This run uses the IHP SG13G2 PDK with a modified .lib file. The gates' delay, capacitance and power values were changed, so the results differ from those of the original IHP SG13G2. The other PDK files (.lef, .gds, wire RC) are unchanged.

### src/rtl/stream_delay_line.sv
// Multichannel streaming delay line: DEPTH-beat delay with fill tracking, flush and valid strobe.
// Optional per-lane running sum of the stored samples when STREAM_DELAY_SUM_EN is defined.
module stream_delay_line #(
    parameter int WIDTH    = 8,
    parameter int DEPTH    = 2,
    parameter int CHANNELS = 1,
    parameter int CNT_W    = $clog2(DEPTH + 1)
) (
    input  logic                          clk,
    input  logic                          rst,
    input  logic                          i_valid,
    input  logic [CHANNELS*WIDTH-1:0]     i_data,
    input  logic                          i_flush,
    output logic [CHANNELS*WIDTH-1:0]     o_data,
    output logic                          o_valid,
    output logic [CNT_W-1:0]              o_fill
`ifdef STREAM_DELAY_SUM_EN
    ,
    output logic [CHANNELS*(WIDTH+CNT_W)-1:0] o_sum
`endif
);

    localparam int               DW       = CHANNELS * WIDTH;
    localparam logic [CNT_W-1:0] FILL_MAX = CNT_W'(DEPTH);

    logic [DW-1:0]    r_stage [DEPTH];
    logic [DW-1:0]    r_data;
    logic             r_valid;
    logic [CNT_W-1:0] r_fill;
    logic             w_full;

    assign w_full  = (r_fill == FILL_MAX);
    assign o_data  = r_data;
    assign o_valid = r_valid;
    assign o_fill  = r_fill;

    always_ff @(posedge clk or posedge rst) begin
        if (rst) begin
            for (int k = 0; k < DEPTH; k++) r_stage[k] <= '0;
            r_data  <= '0;
            r_valid <= 1'b0;
            r_fill  <= '0;
        end else if (i_flush) begin
            // Flush wipes old contents; a coincident beat becomes the new beat 0.
            for (int k = 0; k < DEPTH; k++) r_stage[k] <= '0;
            r_valid <= 1'b0;
            if (i_valid) begin
                r_stage[0] <= i_data;
                r_fill     <= CNT_W'(1);
            end else begin
                r_fill     <= '0;
            end
        end else if (i_valid) begin
            r_data     <= r_stage[DEPTH-1];
            r_valid    <= w_full;
            r_stage[0] <= i_data;
            for (int k = 1; k < DEPTH; k++) r_stage[k] <= r_stage[k-1];
            if (!w_full) r_fill <= r_fill + 1'b1;
        end else begin
            r_valid <= 1'b0;
        end
    end

`ifdef STREAM_DELAY_SUM_EN
    localparam int SW = WIDTH + CNT_W;

    logic [CHANNELS*SW-1:0] r_sum;
    logic [CHANNELS*SW-1:0] w_sum_step;
    logic [CHANNELS*SW-1:0] w_sum_load;

    // Modular add/subtract is exact: the true sum is non-negative and fits in SW bits.
    always_comb begin
        w_sum_step = '0;
        w_sum_load = '0;
        for (int c = 0; c < CHANNELS; c++) begin
            w_sum_step[c*SW +: SW] = r_sum[c*SW +: SW]
                                   + SW'(i_data[c*WIDTH +: WIDTH])
                                   - SW'(r_stage[DEPTH-1][c*WIDTH +: WIDTH]);
            w_sum_load[c*SW +: SW] = SW'(i_data[c*WIDTH +: WIDTH]);
        end
    end

    always_ff @(posedge clk or posedge rst) begin
        if (rst) begin
            r_sum <= '0;
        end else if (i_flush) begin
            r_sum <= i_valid ? w_sum_load : '0;
        end else if (i_valid) begin
            r_sum <= w_sum_step;
        end
    end

    assign o_sum = r_sum;
`endif

endmodule

### config.mk
export PLATFORM = ihp-sg13g2
export DESIGN_NAME = stream_delay_line
export DESIGN_NICKNAME = d
export VERILOG_FILES = /design/src/rtl/stream_delay_line.sv
export SDC_FILE = /design/constraint.sdc
export NUM_CORES = 1
export LEC_CHECK = 0
export BUFFER_PORTS_ARGS = -buffer_cell sg13g2_buf_2
export CAP_MARGIN = 30
export CORE_AREA = 30 30 93 96
export DETAILED_ROUTE_END_ITERATION = 16
export DIE_AREA = 0 0 123 126
export GPL_ROUTABILITY_DRIVEN = 1
export GPL_TIMING_DRIVEN = 0
export LIB_FILES = /design/modified/sg13g2_stdcell_typ_1p20V_25C.lib
export PLACE_DENSITY = 0.79
export SLEW_MARGIN = 30
export SYNTH_ARGS = -nofsm -noshare
export SYNTH_HDL_FRONTEND = slang
export SYNTH_SLANG_ARGS = --single-unit
### constraint.sdc
create_clock -name clk -period 1.23 [get_ports clk]
set_input_delay 0.0615 -clock clk [delete_from_list [all_inputs] [get_ports clk]]
set_output_delay 0.0615 -clock clk [all_outputs]
set_load 0.005 [all_outputs]
### ihp-sg13g2_excerpts/config.mk
# Excerpt of ihp-sg13g2/config.mk
# The design's config.mk overrides what is set with ?=.
export DONT_USE_CELLS += \
sg13g2_lgcp_1 \
sg13g2_sighold \
sg13g2_slgcp_1 \
sg13g2_dfrbp_2
export IO_PLACER_V ?= Metal2
export IO_PLACER_H ?= Metal3
export CORE_MARGIN ?= 17.5
export PLACE_DENSITY ?= 0.65
export MIN_ROUTING_LAYER    ?= Metal2
export MAX_ROUTING_LAYER    ?= Metal5
### ihp-sg13g2_excerpts/tech.lef
# Excerpt of ihp-sg13g2/lef/sg13g2_tech.lef
LAYER Metal2
  TYPE ROUTING ;
  DIRECTION VERTICAL ;
  PITCH 0.48 ;
  WIDTH 0.20 ;
END Metal2
LAYER Metal3
  TYPE ROUTING ;
  DIRECTION HORIZONTAL ;
  PITCH 0.42 ;
  WIDTH 0.20 ;
END Metal3
LAYER Metal4
  TYPE ROUTING ;
  DIRECTION VERTICAL ;
  PITCH 0.48 ;
  WIDTH 0.20 ;
END Metal4
LAYER Metal5
  TYPE ROUTING ;
  DIRECTION HORIZONTAL ;
  PITCH 0.42 ;
  WIDTH 0.20 ;
END Metal5
# Excerpt of ihp-sg13g2/lef/sg13g2_stdcell.lef
SITE CoreSite
  CLASS CORE ;
  SIZE 0.48 BY 3.78 ;
END CoreSite
### ihp-sg13g2_excerpts/setRC.tcl
# Excerpt of ihp-sg13g2/setRC.tcl
# Resistance in kohm and capacitance in pF, per um of wire. Final timing uses extracted values instead.
set_layer_rc -layer Metal2 -resistance 2.53519E-03 -capacitance 1.69121E-04
set_layer_rc -layer Metal3 -resistance 1.54329E-03 -capacitance 1.82832E-04
set_layer_rc -layer Metal4 -resistance 6.31424E-04 -capacitance 1.66454E-04
set_layer_rc -layer Metal5 -resistance 6.84051E-04 -capacitance 8.57431E-05
set_wire_rc -signal -resistance 2.07259E-03 -capacitance 1.73072E-04
set_wire_rc -clock -resistance 2.48603E-03 -capacitance 1.44812E-04
### ihp-sg13g2_excerpts/modified/cells.lib
/* modified .lib: these are not the original PDK's values */
/* An excerpt, not the whole library; the values are the modified ones that the flow read. It holds,
   for a selection of cell families, the type with the most instances after synthesis (run 1). Some
   cells of the worst setup path after synthesis (run 1) are included. Some of that path's arcs have
   their delay table, with only the index points near the path's slews and loads. Of an arc's
   conditions, only those that set its delay on the path are kept. The other tables are samples, cut
   to their first index points. Other cells, attributes and tables are omitted. */
/* /design/modified/sg13g2_stdcell_typ_1p20V_25C.lib (modified) */
library (sg13g2_stdcell_typ_1p20V_25C) {
  delay_model : table_lookup;
  capacitive_load_unit (1,pf);
  leakage_power_unit : "1pW";
  time_unit : "1ns";
  voltage_unit : "1V";
  input_threshold_pct_fall : 50;
  input_threshold_pct_rise : 50;
  nom_voltage : 1.2;
  output_threshold_pct_fall : 50;
  output_threshold_pct_rise : 50;
  slew_lower_threshold_pct_fall : 20;
  slew_lower_threshold_pct_rise : 20;
  slew_upper_threshold_pct_fall : 80;
  slew_upper_threshold_pct_rise : 80;
  power_lut_template (POWER_7x7ds1) {
    variable_1 : input_transition_time;
    variable_2 : total_output_net_capacitance;
  }
  lu_table_template (TIMING_DELAY_7x7ds1) {
    variable_1 : input_net_transition;
    variable_2 : total_output_net_capacitance;
  }
  power_lut_template (passive_POWER_7x1ds1) {
    variable_1 : input_transition_time;
  }
  cell (sg13g2_a21oi_1) {
    area : 9.072;
    cell_leakage_power : 78.9891;
    pin (Y) {
      direction : "output";
      function : "!((A1*A2)+B1)";
      max_capacitance : 0.3;
      timing () {
        related_pin : "A1";
        timing_sense : negative_unate;
        timing_type : combinational;
        cell_rise (TIMING_DELAY_7x7ds1) {
          index_1 ("0.0186, 0.0966, 0.174");
          index_2 ("0.001, 0.0234, 0.039");
          values ( \
            "0.0539467, 0.205508, 0.309046", \
            "0.083545, 0.242836, 0.346862", \
            "0.0997471, 0.27422, 0.379569" \
          );
        }
      }
    }
    pin (A1) {
      direction : "input";
      capacitance : 0.00319476;
    }
    pin (A2) {
      direction : "input";
      capacitance : 0.00323246;
    }
    pin (B1) {
      direction : "input";
      capacitance : 0.00305099;
    }
  }
  cell (sg13g2_and2_1) {
    area : 9.072;
    cell_leakage_power : 53.6679;
    pin (X) {
      direction : "output";
      function : "(A*B)";
      max_capacitance : 0.3;
      timing () {
        related_pin : "A";
        timing_sense : positive_unate;
        timing_type : combinational;
        cell_rise (TIMING_DELAY_7x7ds1) {
          index_1 ("0.0186, 0.0966, 0.174");
          index_2 ("0.001, 0.0234, 0.039");
          values ( \
            "0.0543639, 0.110767, 0.146604", \
            "0.0807595, 0.137961, 0.173735", \
            "0.098081, 0.15596, 0.191919" \
          );
        }
      }
    }
    pin (A) {
      direction : "input";
      capacitance : 0.00239001;
    }
    pin (B) {
      direction : "input";
      capacitance : 0.00238395;
    }
  }
  cell (sg13g2_buf_1) {
    area : 7.2576;
    cell_leakage_power : 65.087;
    pin (X) {
      direction : "output";
      function : "A";
      max_capacitance : 0.3;
    }
    pin (A) {
      direction : "input";
      capacitance : 0.00235393;
    }
  }
  cell (sg13g2_buf_8) {
    area : 23.5872;
    pin (X) {
      direction : "output";
      function : "A";
      max_capacitance : 2.4;
      timing () {
        related_pin : "A";
        timing_sense : positive_unate;
        timing_type : combinational;
        cell_rise (TIMING_DELAY_7x7ds1) {
          index_1 ("0.0186, 0.0966");
          index_2 ("0.001, 0.1872, 0.312");
          values ( \
            "0.0564291, 0.129998, 0.174304", \
            "0.0946153, 0.169372, 0.213527" \
          );
        }
      }
    }
    pin (A) {
      direction : "input";
      capacitance : 0.00890841;
    }
  }
  cell (sg13g2_dfrbpq_1) {
    area : 48.9888;
    cell_leakage_power : 306.31;
    pin (Q) {
      direction : "output";
      function : "IQ";
      max_capacitance : 0.3;
      timing () {
        related_pin : "CLK";
        timing_sense : non_unate;
        timing_type : rising_edge;
        cell_rise (TIMING_DELAY_7x7ds1) {
          index_1 ("0.0186, 0.0966, 0.174");
          index_2 ("0.001, 0.0234, 0.039");
          values ( \
            "0.101603, 0.144011, 0.172167", \
            "0.126024, 0.168806, 0.197037", \
            "0.142709, 0.185413, 0.213636" \
          );
        }
      }
    }
    pin (CLK) {
      direction : "input";
      capacitance : 0.00301895;
      internal_power () {
        rise_power (passive_POWER_7x1ds1) {
          index_1 ("0.0186, 0.0966");
          values ( \
            "0.00773276, 0.00746235" \
          );
        }
      }
    }
    pin (D) {
      direction : "input";
      capacitance : 0.00154739;
    }
    pin (RESET_B) {
      direction : "input";
      capacitance : 0.00554446;
    }
    ff (IQ,IQN) {
      clear : "RESET_B'";
      clocked_on : "CLK";
      next_state : "D";
    }
  }
  cell (sg13g2_inv_1) {
    area : 5.4432;
    cell_leakage_power : 49.1425;
    pin (Y) {
      direction : "output";
      function : "!(A)";
      max_capacitance : 0.3;
      timing () {
        related_pin : "A";
        timing_sense : negative_unate;
        timing_type : combinational;
        cell_rise (TIMING_DELAY_7x7ds1) {
          index_1 ("0.0186, 0.0966");
          index_2 ("0.001, 0.0234, 0.039");
          values ( \
            "0.0226212, 0.0933866, 0.140951", \
            "0.0438167, 0.140117, 0.189576" \
          );
        }
      }
    }
    pin (A) {
      direction : "input";
      capacitance : 0.00283878;
    }
  }
  cell (sg13g2_mux2_1) {
    area : 18.144;
    cell_leakage_power : 135.486;
    pin (X) {
      direction : "output";
      function : "(!S*A0)+(S*A1)";
      max_capacitance : 0.3;
      timing () {
        related_pin : "S";
        timing_sense : negative_unate;
        timing_type : combinational;
        when : "(A0 * !A1)";
        cell_fall (TIMING_DELAY_7x7ds1) {
          index_1 ("0.0186, 0.0966");
          index_2 ("0.001, 0.0234, 0.039");
          values ( \
            "0.144151, 0.212871, 0.250443", \
            "0.178872, 0.247517, 0.285216" \
          );
        }
      }
      internal_power () {
        related_pin : "S";
        rise_power (POWER_7x7ds1) {
          index_1 ("0.0186, 0.0966, 0.174");
          index_2 ("0.001, 0.0234, 0.039");
          values ( \
            "0.00807833, 0.00841706, 0.00844153", \
            "0.00799703, 0.00831859, 0.00837057", \
            "0.00796926, 0.00822781, 0.00828263" \
          );
        }
      }
    }
    pin (A0) {
      direction : "input";
      capacitance : 0.00247469;
    }
    pin (A1) {
      direction : "input";
      capacitance : 0.0025673;
    }
    pin (S) {
      direction : "input";
      capacitance : 0.00449478;
    }
  }
  cell (sg13g2_nand2b_1) {
    area : 9.072;
    cell_leakage_power : 52.7334;
    pin (Y) {
      direction : "output";
      function : "!(!A_N*B)";
      max_capacitance : 0.3;
      timing () {
        related_pin : "A_N";
        timing_sense : positive_unate;
        timing_type : combinational;
        cell_rise (TIMING_DELAY_7x7ds1) {
          index_1 ("0.0186, 0.0966, 0.174");
          index_2 ("0.001, 0.0234, 0.039");
          values ( \
            "0.0416719, 0.0940504, 0.128867", \
            "0.0683529, 0.121188, 0.156154", \
            "0.08518, 0.138498, 0.17341" \
          );
        }
      }
      internal_power () {
        related_pin : "B";
        rise_power (POWER_7x7ds1) {
          index_1 ("0.0186, 0.0966, 0.174");
          index_2 ("0.001, 0.0234, 0.039");
          values ( \
            "0.00107965, 0.00116057, 0.00114672", \
            "0.0010032, 0.00109086, 0.00110363", \
            "0.00107211, 0.00105898, 0.00107832" \
          );
        }
      }
    }
    pin (A_N) {
      direction : "input";
      capacitance : 0.00161437;
    }
    pin (B) {
      direction : "input";
      capacitance : 0.00217827;
    }
  }
  cell (sg13g2_nor2_1) {
    area : 7.2576;
    cell_leakage_power : 67.168;
    pin (Y) {
      direction : "output";
      function : "!(A+B)";
      max_capacitance : 0.3;
    }
    pin (A) {
      direction : "input";
      capacitance : 0.00279743;
    }
    pin (B) {
      direction : "input";
      capacitance : 0.00268554;
    }
  }
  cell (sg13g2_nor2b_2) {
    area : 12.7008;
    pin (Y) {
      direction : "output";
      function : "!(A+!B_N)";
      max_capacitance : 0.6;
      timing () {
        related_pin : "B_N";
        timing_sense : positive_unate;
        timing_type : combinational;
        cell_rise (TIMING_DELAY_7x7ds1) {
          index_1 ("0.0186, 0.0966");
          index_2 ("0.001, 0.0468");
          values ( \
            "0.0832707, 0.226821", \
            "0.123579, 0.267255" \
          );
        }
      }
    }
    pin (A) {
      direction : "input";
      capacitance : 0.00521792;
    }
    pin (B_N) {
      direction : "input";
      capacitance : 0.00246603;
    }
  }
  cell (sg13g2_o21ai_1) {
    area : 9.072;
    cell_leakage_power : 62.0536;
    pin (Y) {
      direction : "output";
      function : "!((A1+A2)*B1)";
      max_capacitance : 0.3;
      timing () {
        related_pin : "A1";
        timing_sense : negative_unate;
        timing_type : combinational;
        cell_rise (TIMING_DELAY_7x7ds1) {
          index_1 ("0.0186, 0.0966");
          index_2 ("0.001, 0.0234, 0.039");
          values ( \
            "0.05481, 0.183374, 0.271407", \
            "0.0781856, 0.209946, 0.298211" \
          );
        }
      }
    }
    pin (A1) {
      direction : "input";
      capacitance : 0.00343898;
    }
    pin (A2) {
      direction : "input";
      capacitance : 0.00340741;
    }
    pin (B1) {
      direction : "input";
      capacitance : 0.00327382;
    }
  }
  cell (sg13g2_xor2_1) {
    area : 14.5152;
    cell_leakage_power : 99.8012;
    pin (X) {
      direction : "output";
      function : "(A^B)";
      max_capacitance : 0.3;
      timing () {
        related_pin : "A";
        timing_sense : non_unate;
        timing_type : combinational;
        cell_rise (TIMING_DELAY_7x7ds1) {
          index_1 ("0.0186, 0.0966, 0.174");
          index_2 ("0.001, 0.0234, 0.039");
          values ( \
            "0.0546154, 0.17732, 0.261361", \
            "0.0812258, 0.208103, 0.292417", \
            "0.0975105, 0.234016, 0.319036" \
          );
        }
      }
    }
    pin (A) {
      direction : "input";
      capacitance : 0.0052282;
    }
    pin (B) {
      direction : "input";
      capacitance : 0.00467341;
    }
  }
}
(results with the modified .lib)
# == Yosys cells after proc, flatten, opt, wreduce, memory -nomap -nowiden ==
# Cells that the tools add are included.
# op_classes
bitwise,1
n_mux,9
eq_ne,2
reduce_logical,3
addsub,1
# ops
op,count
$mux W16,2
$mux W8,1
$mux W2,3
$reduce_and A2 Y1,2
$mux W1,3
$add A2 B1 Y2 const B,1
$eq A2 B2 Y1 const B,1
$ne A2 B2 Y1 const B,1
$reduce_bool A2 Y1,1
$not A1 Y1,1
# totals
out_inout_bits,11
wordCells,21
reg_bits,27

# == Depth between registers and ports, before layout ==
# Gate-level depths: netlist (run 1).
# logic_depth
depth_word,4
depth_mapped,4
mapped_depth_nobuf,3

# == Least setup slack after synthesis (run 1) ==
# OpenSTA, ideal clock, no wires.
# synth_path
path_kind,input-to-reg
from,input i_valid
to,"register r_data[0], in the netlist o_data[0]"
setup_slack_ns,0.680
stages,4
arrival_time_ns,0.470
t_required_ns,1.151
n_path_buf,2
cell_sequence,buf_8 -> nor2b_2 -> buf_8 -> mux2_1
# synth_via
elab_chain_len,1
# synth_lines
item,line_no,source
start: declaration,11,"input logic i_valid,"
$reduce_and A2 Y1 (no source line),n/a,
end signal: assignment,54,r_data <= r_stage[DEPTH-1];
end: declaration,27,logic [DW-1:0] r_data;
# Every way passes these cells.
# A chain may end at the register's enable or synchronous reset.

# == Worst setup path after layout (run 1) ==
# layout_path
from,input i_flush
to,"register r_fill[0], in the netlist o_fill[0]"
# layout_via
elab_chain_len,2
elab_cells_between_ends,4
cone_classes,eq/ne (1); mux (1); reduce/logical (2)
# layout_lines
item,line_no,source
start: declaration,13,"input logic i_flush,"
$ne A2 B2 Y1 (no source line) / $reduce_bool A2 Y1 (equally long branches),n/a,
$reduce_and A2 Y1 (no source line),n/a,
end signal: assignment,58,if (!w_full) r_fill <= r_fill + 1'b1;
end: declaration,29,logic [CNT_W-1:0] r_fill;
# Several ways; a longest one is shown, not always the timed one.

# == Use of the excerpt's cells after synthesis (run 1) ==
# synth_cells_by_type
lib_cell,count,area_um2
dfrbpq_1,27,1322.7
nand2b_1,17,154.2
o21ai_1,10,90.7
mux2_1,8,145.2
a21oi_1,8,72.6
buf_1,3,21.8
buf_8,2,47.2
nor2_1,2,14.5
xor2_1,1,14.5
nor2b_2,1,12.7
and2_1,1,9.1
inv_1,1,5.4
other types (3),20,150.6
total,101,2061.2

# == Cell delays on the worst setup path before layout (run 1) ==
# OpenSTA, ideal clock, no wires.
# synth_launch
path_kind,input-to-reg
port_arrival_ns,0.0615
# synth_arcs
lib_cell,arc,edge_in_out,input_transition_ns,fanout,output_load_pF,arc_delay_ns,t_out_ns
buf_8,A to X,rise to rise,0.0000,9,0.0184,0.0542,0.1157
nor2b_2,B_N to Y,rise to rise,0.0221,1,0.0091,0.1103,0.2260
buf_8,A to X,rise to rise,0.0594,9,0.0387,0.0914,0.3174
mux2_1,S to X,rise to fall,0.0346,1,0.0016,0.1530,0.4704
# synth_capture
arrival_time_ns,0.4704
t_required_ns,1.1506
setup_slack_ns,0.6802

(results with the modified .lib)
==> results of run 1 <==
worst min-delay path by stage:
stage                                  startpoint                      end  slack [ps]  cells past startpoint
after global placement    r_stage[12]$_DFFE_PP0P_  r_stage[12]$_DFFE_PP0P_         190                      2
after CTS                                 i_flush   r_stage[9]$_DFFE_PP0P_          90                      4
after floorplan                         i_data[2]  r_stage[10]$_DFFE_PP0P_         130                      2
after global routing                      i_flush  r_stage[10]$_DFFE_PP0P_         100                      4
after detailed placement  r_stage[13]$_DFFE_PP0P_  r_stage[13]$_DFFE_PP0P_         190                      2
final                                     i_flush   r_stage[9]$_DFFE_PP0P_         100                      4
cell families (layout without fill, tap and decap cells):
logic type / Yosys count / in the layout / share of synthesized area
simple gates: 39 / 39 / 0.157
buf+inv: 8 / 54 / 0.0449
xor+xnor: 1 / 1 / 0.00704
flops: 27 / 27 / 0.642
compound gates: 18 / 18 / 0.0792
mux: 8 / 8 / 0.0704
worst register-to-register path, stage delays in order, from the launching register on:
cell      delay (ps)
dfrbpq_1         150
nand2_1           50
xor2_1            90
nor2_1            60
final cells by class:
type	instances	share of cell area
timing repair buffer	40	0.160
multi-input combinational	66	0.257
inverter	1	0.00217
clock inverter	1	0.00217
buffer	7	0.0347
clock buffer	5	0.0181
sequential	27	0.526
repair_timing:
action | CTS | global route
gates resized for setup | 0 | 0
hold endpoints to repair | 8 | 0
hold buffers | 8 | 0
metrics by stage:
stage	std cells	util	setup WS, ps	power, mW
2_1_floorplan	101	-	505	0.967
6_report	147	0.627	614	1.24
4_1_cts	147	0.627	626	1.25
5_1_grt	147	0.627	585	1.29
3_3_place_gp	122	0.562	300	1.01
3_5_place_dp	133	0.581	408	1.02
state kept, by name, summed over array words and instances (netlist names):
| register | flops |
|---|---|
| o_fill | 2 |
| r_stage | 16 |
| o_valid | 1 |
| o_data | 8 |
where the power goes:
group / internal, mW / switching (mW)
combinational: 0.0602 / 0.0609
sequential: 0.870 / 0.0174
clock: 0.0570 / 0.174
routing by layer:
layer	vias up	GRT usage
Metal5	-	0
Metal4	2	0
Metal3	12	0.0491
Metal2	352	0.0762
Metal1	446	-
cells in the mapped netlist:
cell	count	area (um^2)
nand2_1	17	123
mux2_1	8	145
o21ai_1	10	90.7
buf_8	2	47.2
inv_1	1	5.44
buf_1	3	21.8
nor2b_1	1	9.07
nand2b_1	17	154
nor2b_2	1	12.7
nor2_1	2	14.5
xor2_1	1	14.5
buf_2	2	18.1
dfrbpq_1	27	1320
and2_1	1	9.07
a21oi_1	8	72.6
==> run metrics, run 1 <==
first-pass GRT wire length=5.08 mm; most frequent CP cell=buf_2; Worst Clk Skew=2.62 ps; unrepaired setup endpoints after global routing=no; DR WL Metal4=37 um; FMAX=1.62 GHz; register area share after synthesis=0.642; Avg Inst Size Synth=20.4 um^2; commonest non-fill, non-tap cells in the layout=28 x buf_2, 27 x dfrbpq_1, 17 x nand2b_1, 17 x nand2_1, 14 x buf_1; Max clock buf depth=2; Buf/Inv on CP=5; Detailed Route Iter0 Violations=38; slew margin rel.=0.899; Tcrit/Tclk final=0.501; setup bufs post-CTS=0; crit path launch type=input pin; DIE AREA=15,500 um^2; crit path from=i_flush; pwr dens=493 nW/um^2; DRC Markers=0; Hold WC Path Type=input pin to flip-flop; Critical-path top delay cell=buf_1; ANT nets after route=0; CTS tree=built; most common cell after layout, fill and taps aside=buf_2; core area=4010 um^2; Final Hold Vio Count=0; critical-path cell list=buf_2 -> buf_2 -> buf_1 -> buf_2 -> buf_1 -> o21ai_1 -> o21ai_1; Multi-input gate area=646 um^2; Yosys warning total=1; family with the most delay on the worst path=buffers and inverters; Worst Max-Slew Pin Slew=254 ps; fraction of layout cells with a size suffix above 1=0.211; # port buffers=21; CP Depth=7; total CTS buffers=5; vias in the first global route=822; n_taps=0; clock sink count=27; clk slew on worst S/H paths=80 ps; largest net degree at the start of global routing=9; WHS=101 ps; wire per inst=22.1 um; max-fanout violation count=0; Metal3 wirelength from detailed routing=1.46 mm; Root Buffer=buf_2; Layout Nets=160; worst skew pair latency=200 ps; cell area after layout=2510 um^2; Fill cells=207; die height=126 um; Vias/cell=5.52; fin. max-slew vios=0; Final GP Congestion=0.490; DRT Wirelength=3.26 mm; GRT Total Usage=0.0305; Max Used Layer=Metal5; setup violators final=0; syn_nets=113; Layout area overhead=21.9%; DRT Metal2 WL=1.76 mm; CP endpoint=o_fill[0]$_DFFE_PP0P_; total of max-cap violations=0; Mapped Cells=101; Die X-Extent=123 um; Cell Area, Synth=2060 um^2; GRT Residual Overflow=0; largest fanout on the critical path=8; Max VDD drop=3.07 mV; DRT Pass-1 Iters=4; Critical Path RT=1360 ps; CP max stage delay=170 ps; Setup crit end kind=flip-flop; Leak=79.8 nW; H-tree Lvls=2; worst path arrival time=740 ps; #FFs+latches synth=27; Setup TNS=0 ps; storage element area=1320 um^2; status=finished, final reports clean; starting density of the core=0.514; reg2reg end=o_fill[1]$_DFFE_PP0P_; initial antenna violation count=0; vias=812; Post-DP HPWL=2.52 mm; Row Count=17; Setup CP Type=input pin to flip-flop; synth unique cells=15; Inserted Diodes=0; placed cell areas=2330 um^2; Period minus WS final=616 ps; reg2reg start=o_fill[0]$_DFFE_PP0P_; # IOs=23; flop2flop setup slack=810 ps; worst reg2reg path depth=3
Note: power is estimated with default switching activity, not from simulation.
==> run 2: changes to the inputs <==
- CORE_AREA: 30 30 93 96 -> not set
- CORE_MARGIN: not set -> 30
- CORE_UTILIZATION: not set -> 53
- DIE_AREA: 0 0 123 126 -> not set
- clock period: 1.23 -> 0.8 ns (I/O delays scaled with it)
(results with the modified .lib)
==> run 2 against run 1 <==
Critical path depth down 1. Non-clock buffer count is the same. Setup slack got worse by 550 ps. Die area shrank 3.4%. Hold slack got worse by 52 ps. Largest cell class unchanged. Global-route usage is 0.26 points higher. Sequential share of layout area unchanged. Critical path type unchanged. First-iteration DRC count is 55% lower.
==> run metrics, run 2 (same netlist as run 1, synthesis figures left out) <==
flop2flop setup slack=360 ps; reg2reg start=o_fill[0]$_DFFE_PP0P_; core area=3740 um^2; total of max-cap violations=0; sequential power share=0.718; DIE AREA=15,000 um^2; hold path depth=3; Max clock buf depth=2; GR Util Metal3=0.0520; GRT Total Usage=0.0331; DRT Pass-1 Iters=3; first-pass GRT wire length=5.11 mm; GRT Residual Overflow=0; Period minus WS final=736 ps; FMAX=1.36 GHz; Most flops, register=r_stage; Max VDD drop=6.95 mV; clock sink count=27; total CTS buffers=5; Clk network pwr share=0.184; Worst Max-Slew Pin Slew=242 ps; ANT nets after route=0; pwr dens=757 nW/um^2; commonest non-fill, non-tap cells in the layout=28 x buf_2, 27 x dfrbpq_1, 17 x nand2b_1, 17 x nand2_1, 14 x buf_1; worst path arrival time=870 ps; Setup TNS=0 ps; Hold WC Path Type=input pin to flip-flop; # IOs=23; Final Hold Vio Count=0; Setup crit end kind=flip-flop; worst reg2reg path depth=3; worst skew pair latency=200 ps; most common cell after layout, fill and taps aside=buf_2; Psw=0.384 mW; max-fanout violation count=0; Die X-Extent=122 um; Post-DP HPWL=2.69 mm; largest net degree at the start of global routing=9; logic gate share of total power=0.097; Critical Path RT=930 ps; DRC Markers=0; wire per inst=22.6 um; Worst Clk Skew=3.63 ps; Setup CP Type=input pin to flip-flop; Multi-input gate area=646 um^2; switching part of the total=0.202; grt Metal4 use=0; starting density of the core=0.550; setup violators final=0; hold path startpoint=i_valid; final core utilization=0.671; largest fanout on the critical path=8; CTS tree=built; max reg flops=16; n_taps=0; setup bufs post-CTS=0; Leak=70.1 nW; Final GP Congestion=0.490; Int Power=1.52 mW; vias=789; storage element area=1320 um^2; Tcrit/Tclk final=0.920; unrepaired setup endpoints after global routing=no; die height=122 um; Layout area overhead=21.9%; fraction of layout cells with a size suffix above 1=0.211; Detailed Route Iter0 Violations=17; Post-CTS Hold Fix Bufs=8; clk slew on worst S/H paths=80 ps; Root Buffer=buf_2; fin. max-slew vios=0; Layout Nets=160; # port buffers=21; Fill cells=170; Metal2 Track Usage GR=0.0841; Row Count=16; crit path launch type=input pin; Inserted Diodes=0; Hold EP=r_stage[13]$_DFFE_PP0P_; H-tree Lvls=2; slew margin rel.=0.904; gr busiest metal=Metal2; post-cts sizing count=0; status=finished, final reports clean; Pwr Total=1.90 mW; reg2reg end=o_fill[1]$_DFFE_PP0P_; Vias/cell=5.37; vias in the first global route=847; DRT Wirelength=3.33 mm; initial antenna violation count=0
==> run 2: cell counts in the layout (fill, tap and decap cells not counted) <==
No cell type changed its count.
==> run 2: cell type report <==
type / count / share of cell area
flip-flops and latches: 27 / 0.526
clock inverters: 1 / 0.00217
plain buffers: 7 / 0.0347
repair buffers: 40 / 0.160
inverters: 1 / 0.00217
clock buffers: 5 / 0.0181
multi-input cells: 66 / 0.257
==> run 2: routing by layer <==
metal   vias to the layer above  wire [um]
Metal5                        -          0
Metal4                        0          5
Metal3                        2       1370
Metal2                      346       1950
Metal1                      441          -
==> run 2: power groups by stage <==
stage	sequential (mW)	combinational, mW	clock (mW)
floorplan	1.39	0.100	0
global route	1.37	0.209	0.397
CTS	1.37	0.191	0.361
global placement	1.39	0.156	0
detailed placement	1.39	0.173	0
finish	1.37	0.185	0.351
==> run 2: stage by stage <==
stage                     hold WS, ps  worst slack (ps)  area (um^2)  cells
after global routing             40.9              30.8         2510    147
final                            49.2              63.6         2510    147
after floorplan                   113              96.4         2060    101
after detailed placement          177              -141         2330    133
after global placement            176             -93.8         2250    122
after CTS                        47.8              76.1         2510    147
==> run 2: worst max-delay path, cell delays in order <==
cell and delay [ps]:
buf_8 50, buf_1 130, nor2b_2 160, buf_8 80, buf_1 180, mux2_1 220
==> run 2: worst max-delay path by stage <==
stage	from	to	slack [ps]	cells past startpoint
CTS	i_valid	o_data[6]$_DFFE_PP0P_	80	6
finish	i_valid	o_data[6]$_DFFE_PP0P_	60	6
global route	i_valid	o_data[6]$_DFFE_PP0P_	30	6
floorplan	rst	o_data[0]$_DFFE_PP0P_	100	1
detailed placement	i_valid	o_data[6]$_DFFE_PP0P_	-140	6
global placement	rst	r_stage[8]$_DFFE_PP0P_	-90	2
==> run 3: changes to the inputs <==
- GPL_ROUTABILITY_DRIVEN: 1 -> not set
- SETUP_SLACK_MARGIN: not set -> 0.5
(results with the modified .lib)
==> run 3 against run 2 <==
The run now ends with hold timing unresolved. Count of clock-buffer cells in the layout grew 2. Combinational power rose by 71%. Fmax rose by 41%. Critical path depth shrank 2. First-iteration DRC count rose to 4.2 times the previous value. Routed wire length increased by 45%. Via count increased by 20%. Hold slack worse by 110 ps. Die area is the same. Clock power rose by 17%. Final area is 24% higher. Largest cell class unchanged. Largest power group unchanged. Highest routed layer unchanged.
==> run metrics, run 3 (same netlist as run 1, synthesis figures left out) <==
first-pass GRT wire length=6.34 mm; CP Depth=4; H-tree Lvls=2; fraction of layout cells with a size suffix above 1=0.423; Max VDD drop=4.37 mV; # port buffers=21; worst reg2reg path depth=4; unrepaired setup endpoints after global routing=yes; reg2reg start=o_fill[0]$_DFFE_PP0P_; Layout area overhead=50.7%; Tcrit/Tclk final=0.652; worst skew pair latency=220 ps; max-fanout violation count=0; pre-CTS setup slack=-156 ps; setup violators final=0; worst setup margin=278 ps; DIE AREA=15,000 um^2; WHS=-57.0 ps; Detailed Route Iter0 Violations=72; ANT nets after route=0; max reg flops=16; fin. max-slew vios=0; largest net degree at the start of global routing=9; Hold WC Path Type=input pin to flip-flop; critical-path cell list=buf_1 -> nor2_2 -> o21ai_1 -> o21ai_1; CP max stage delay=160 ps; pwr dens=676 nW/um^2; CTS tree=built; Row Count=16; status=finished, violations left; core area=3740 um^2; # IOs=23; clk slew on worst S/H paths=90 ps; Critical-path top delay cell=dfrbpq_2; most frequent CP cell=o21ai_1; vias=949; GRT Residual Overflow=0; worst path arrival time=680 ps; final core utilization=0.829; commonest non-fill, non-tap cells in the layout=27 x buf_2, 21 x buf_1, 21 x dfrbpq_1; GRT Total Usage=0.0410; wire per inst=29.5 um; DRT Wirelength=4.81 mm; Setup crit end kind=flip-flop; die height=122 um; vias in the first global route=983; total CTS buffers=5; Worst Max-Slew Pin Slew=101 ps; Setup CP Type=flip-flop to flip-flop; Critical Path RT=960 ps; Leak=50.4 nW; Worst Clk Skew=13.9 ps; DRC Markers=0; starting density of the core=0.550; most common cell after layout, fill and taps aside=buf_2; Setup TNS=0 ps; CP endpoint=o_fill[0]$_DFFE_PP0P_; Buf/Inv on CP=1; family with the most delay on the worst path=compound AO/OA/AOI/OAI gates; Post-DP HPWL=2.92 mm; Most flops, register=r_stage; largest fanout on the critical path=4; failing checks=hold timing; Period minus WS final=522 ps; Root Buffer=buf_2; total of max-cap violations=0; Final Hold Vio Count=8; initial antenna violation count=0; Final GP Congestion=0.510; crit path from=o_fill[0]$_DFFE_PP0P_; reg2reg end=o_fill[0]$_DFFE_PP0P_; clock sink count=27; FMAX=1.92 GHz; flop2flop setup slack=280 ps; fin cells=163; Cell Count Post-Placement=134; n_taps=0; slew margin rel.=0.960; DRT Pass-1 Iters=4; Max clock buf depth=2; crit path launch type=flip-flop; Layout Nets=174; Inserted Diodes=0; Vias/cell=5.82; Die X-Extent=122 um
## run 3: cell count changes in the layout (fill, tap and decap cells not counted), sizes merged
cell,before,now
buf,44,68
dlygate4sd3,8,0
## run 3: how the worst min path moves through the flow
| stage | from | endpoint | slack, ps | depth (start not counted) |
|---|---|---|---|---|
| final | i_data[2] | r_stage[10]$_DFFE_PP0P_ | -60 | 3 |
| after global routing | i_data[7] | r_stage[15]$_DFFE_PP0P_ | -80 | 3 |
| after CTS | i_data[7] | r_stage[15]$_DFFE_PP0P_ | -50 | 3 |
| after detailed placement | i_data[2] | r_stage[10]$_DFFE_PP0P_ | 180 | 3 |
| after global placement | i_data[1] | r_stage[9]$_DFFE_PP0P_ | 180 | 3 |
| after floorplan | i_data[2] | r_stage[10]$_DFFE_PP0P_ | 110 | 2 |
## run 3: cell type report
cell class,instances,area [um^2]
plain buffers,7,230
clock buffers,7,59.9
clock inverters,1,5.44
fillers,120,639
inverters,1,10.9
multi-input cells,66,709
flip-flops and latches,27,1330
repair buffers,54,757
## run 3: power breakdown
part / switching, mW / internal [mW] / total (mW)
combinational: 0.143 / 0.174 / 0.317
sequential: 0.0346 / 1.34 / 1.37
clock: 0.303 / 0.106 / 0.410
total: 0.481 / 1.62 / 2.10
## run 3: what timing repair did
action                                  CTS  global route
pin swaps                                 9             1
endpoints found under the setup margin   65            38
endpoints found under the hold margin     8             8
setup buffers                            15             6
gates cloned                              0             0
resized for setup                        50            14
## run 3: routing by layer
metal	global-route usage	up-vias	wire, um	share of wire
Metal1	-	474	-	-
Metal2	0.0973	447	2490	0.52
Metal3	0.0697	28	2100	0.44
Metal4	0	0	220	0.046
Metal5	0	-	0	0
## run 3: metrics by stage
step	instance area [um^2]	hold WS, ps	power (mW)
finish	3110	-57.0	2.10
global placement	2310	175	1.56
global route	3110	-76.4	2.18
CTS	2950	-50.8	2.05
detailed placement	2400	179	1.58
floorplan	2120	113	1.50
## run 3: worst reg2reg max path: stages, from the launching register on
cell and delay [ps]:
dfrbpq_2 160, buf_1 90, nor2_2 40, o21ai_1 100, o21ai_1 70
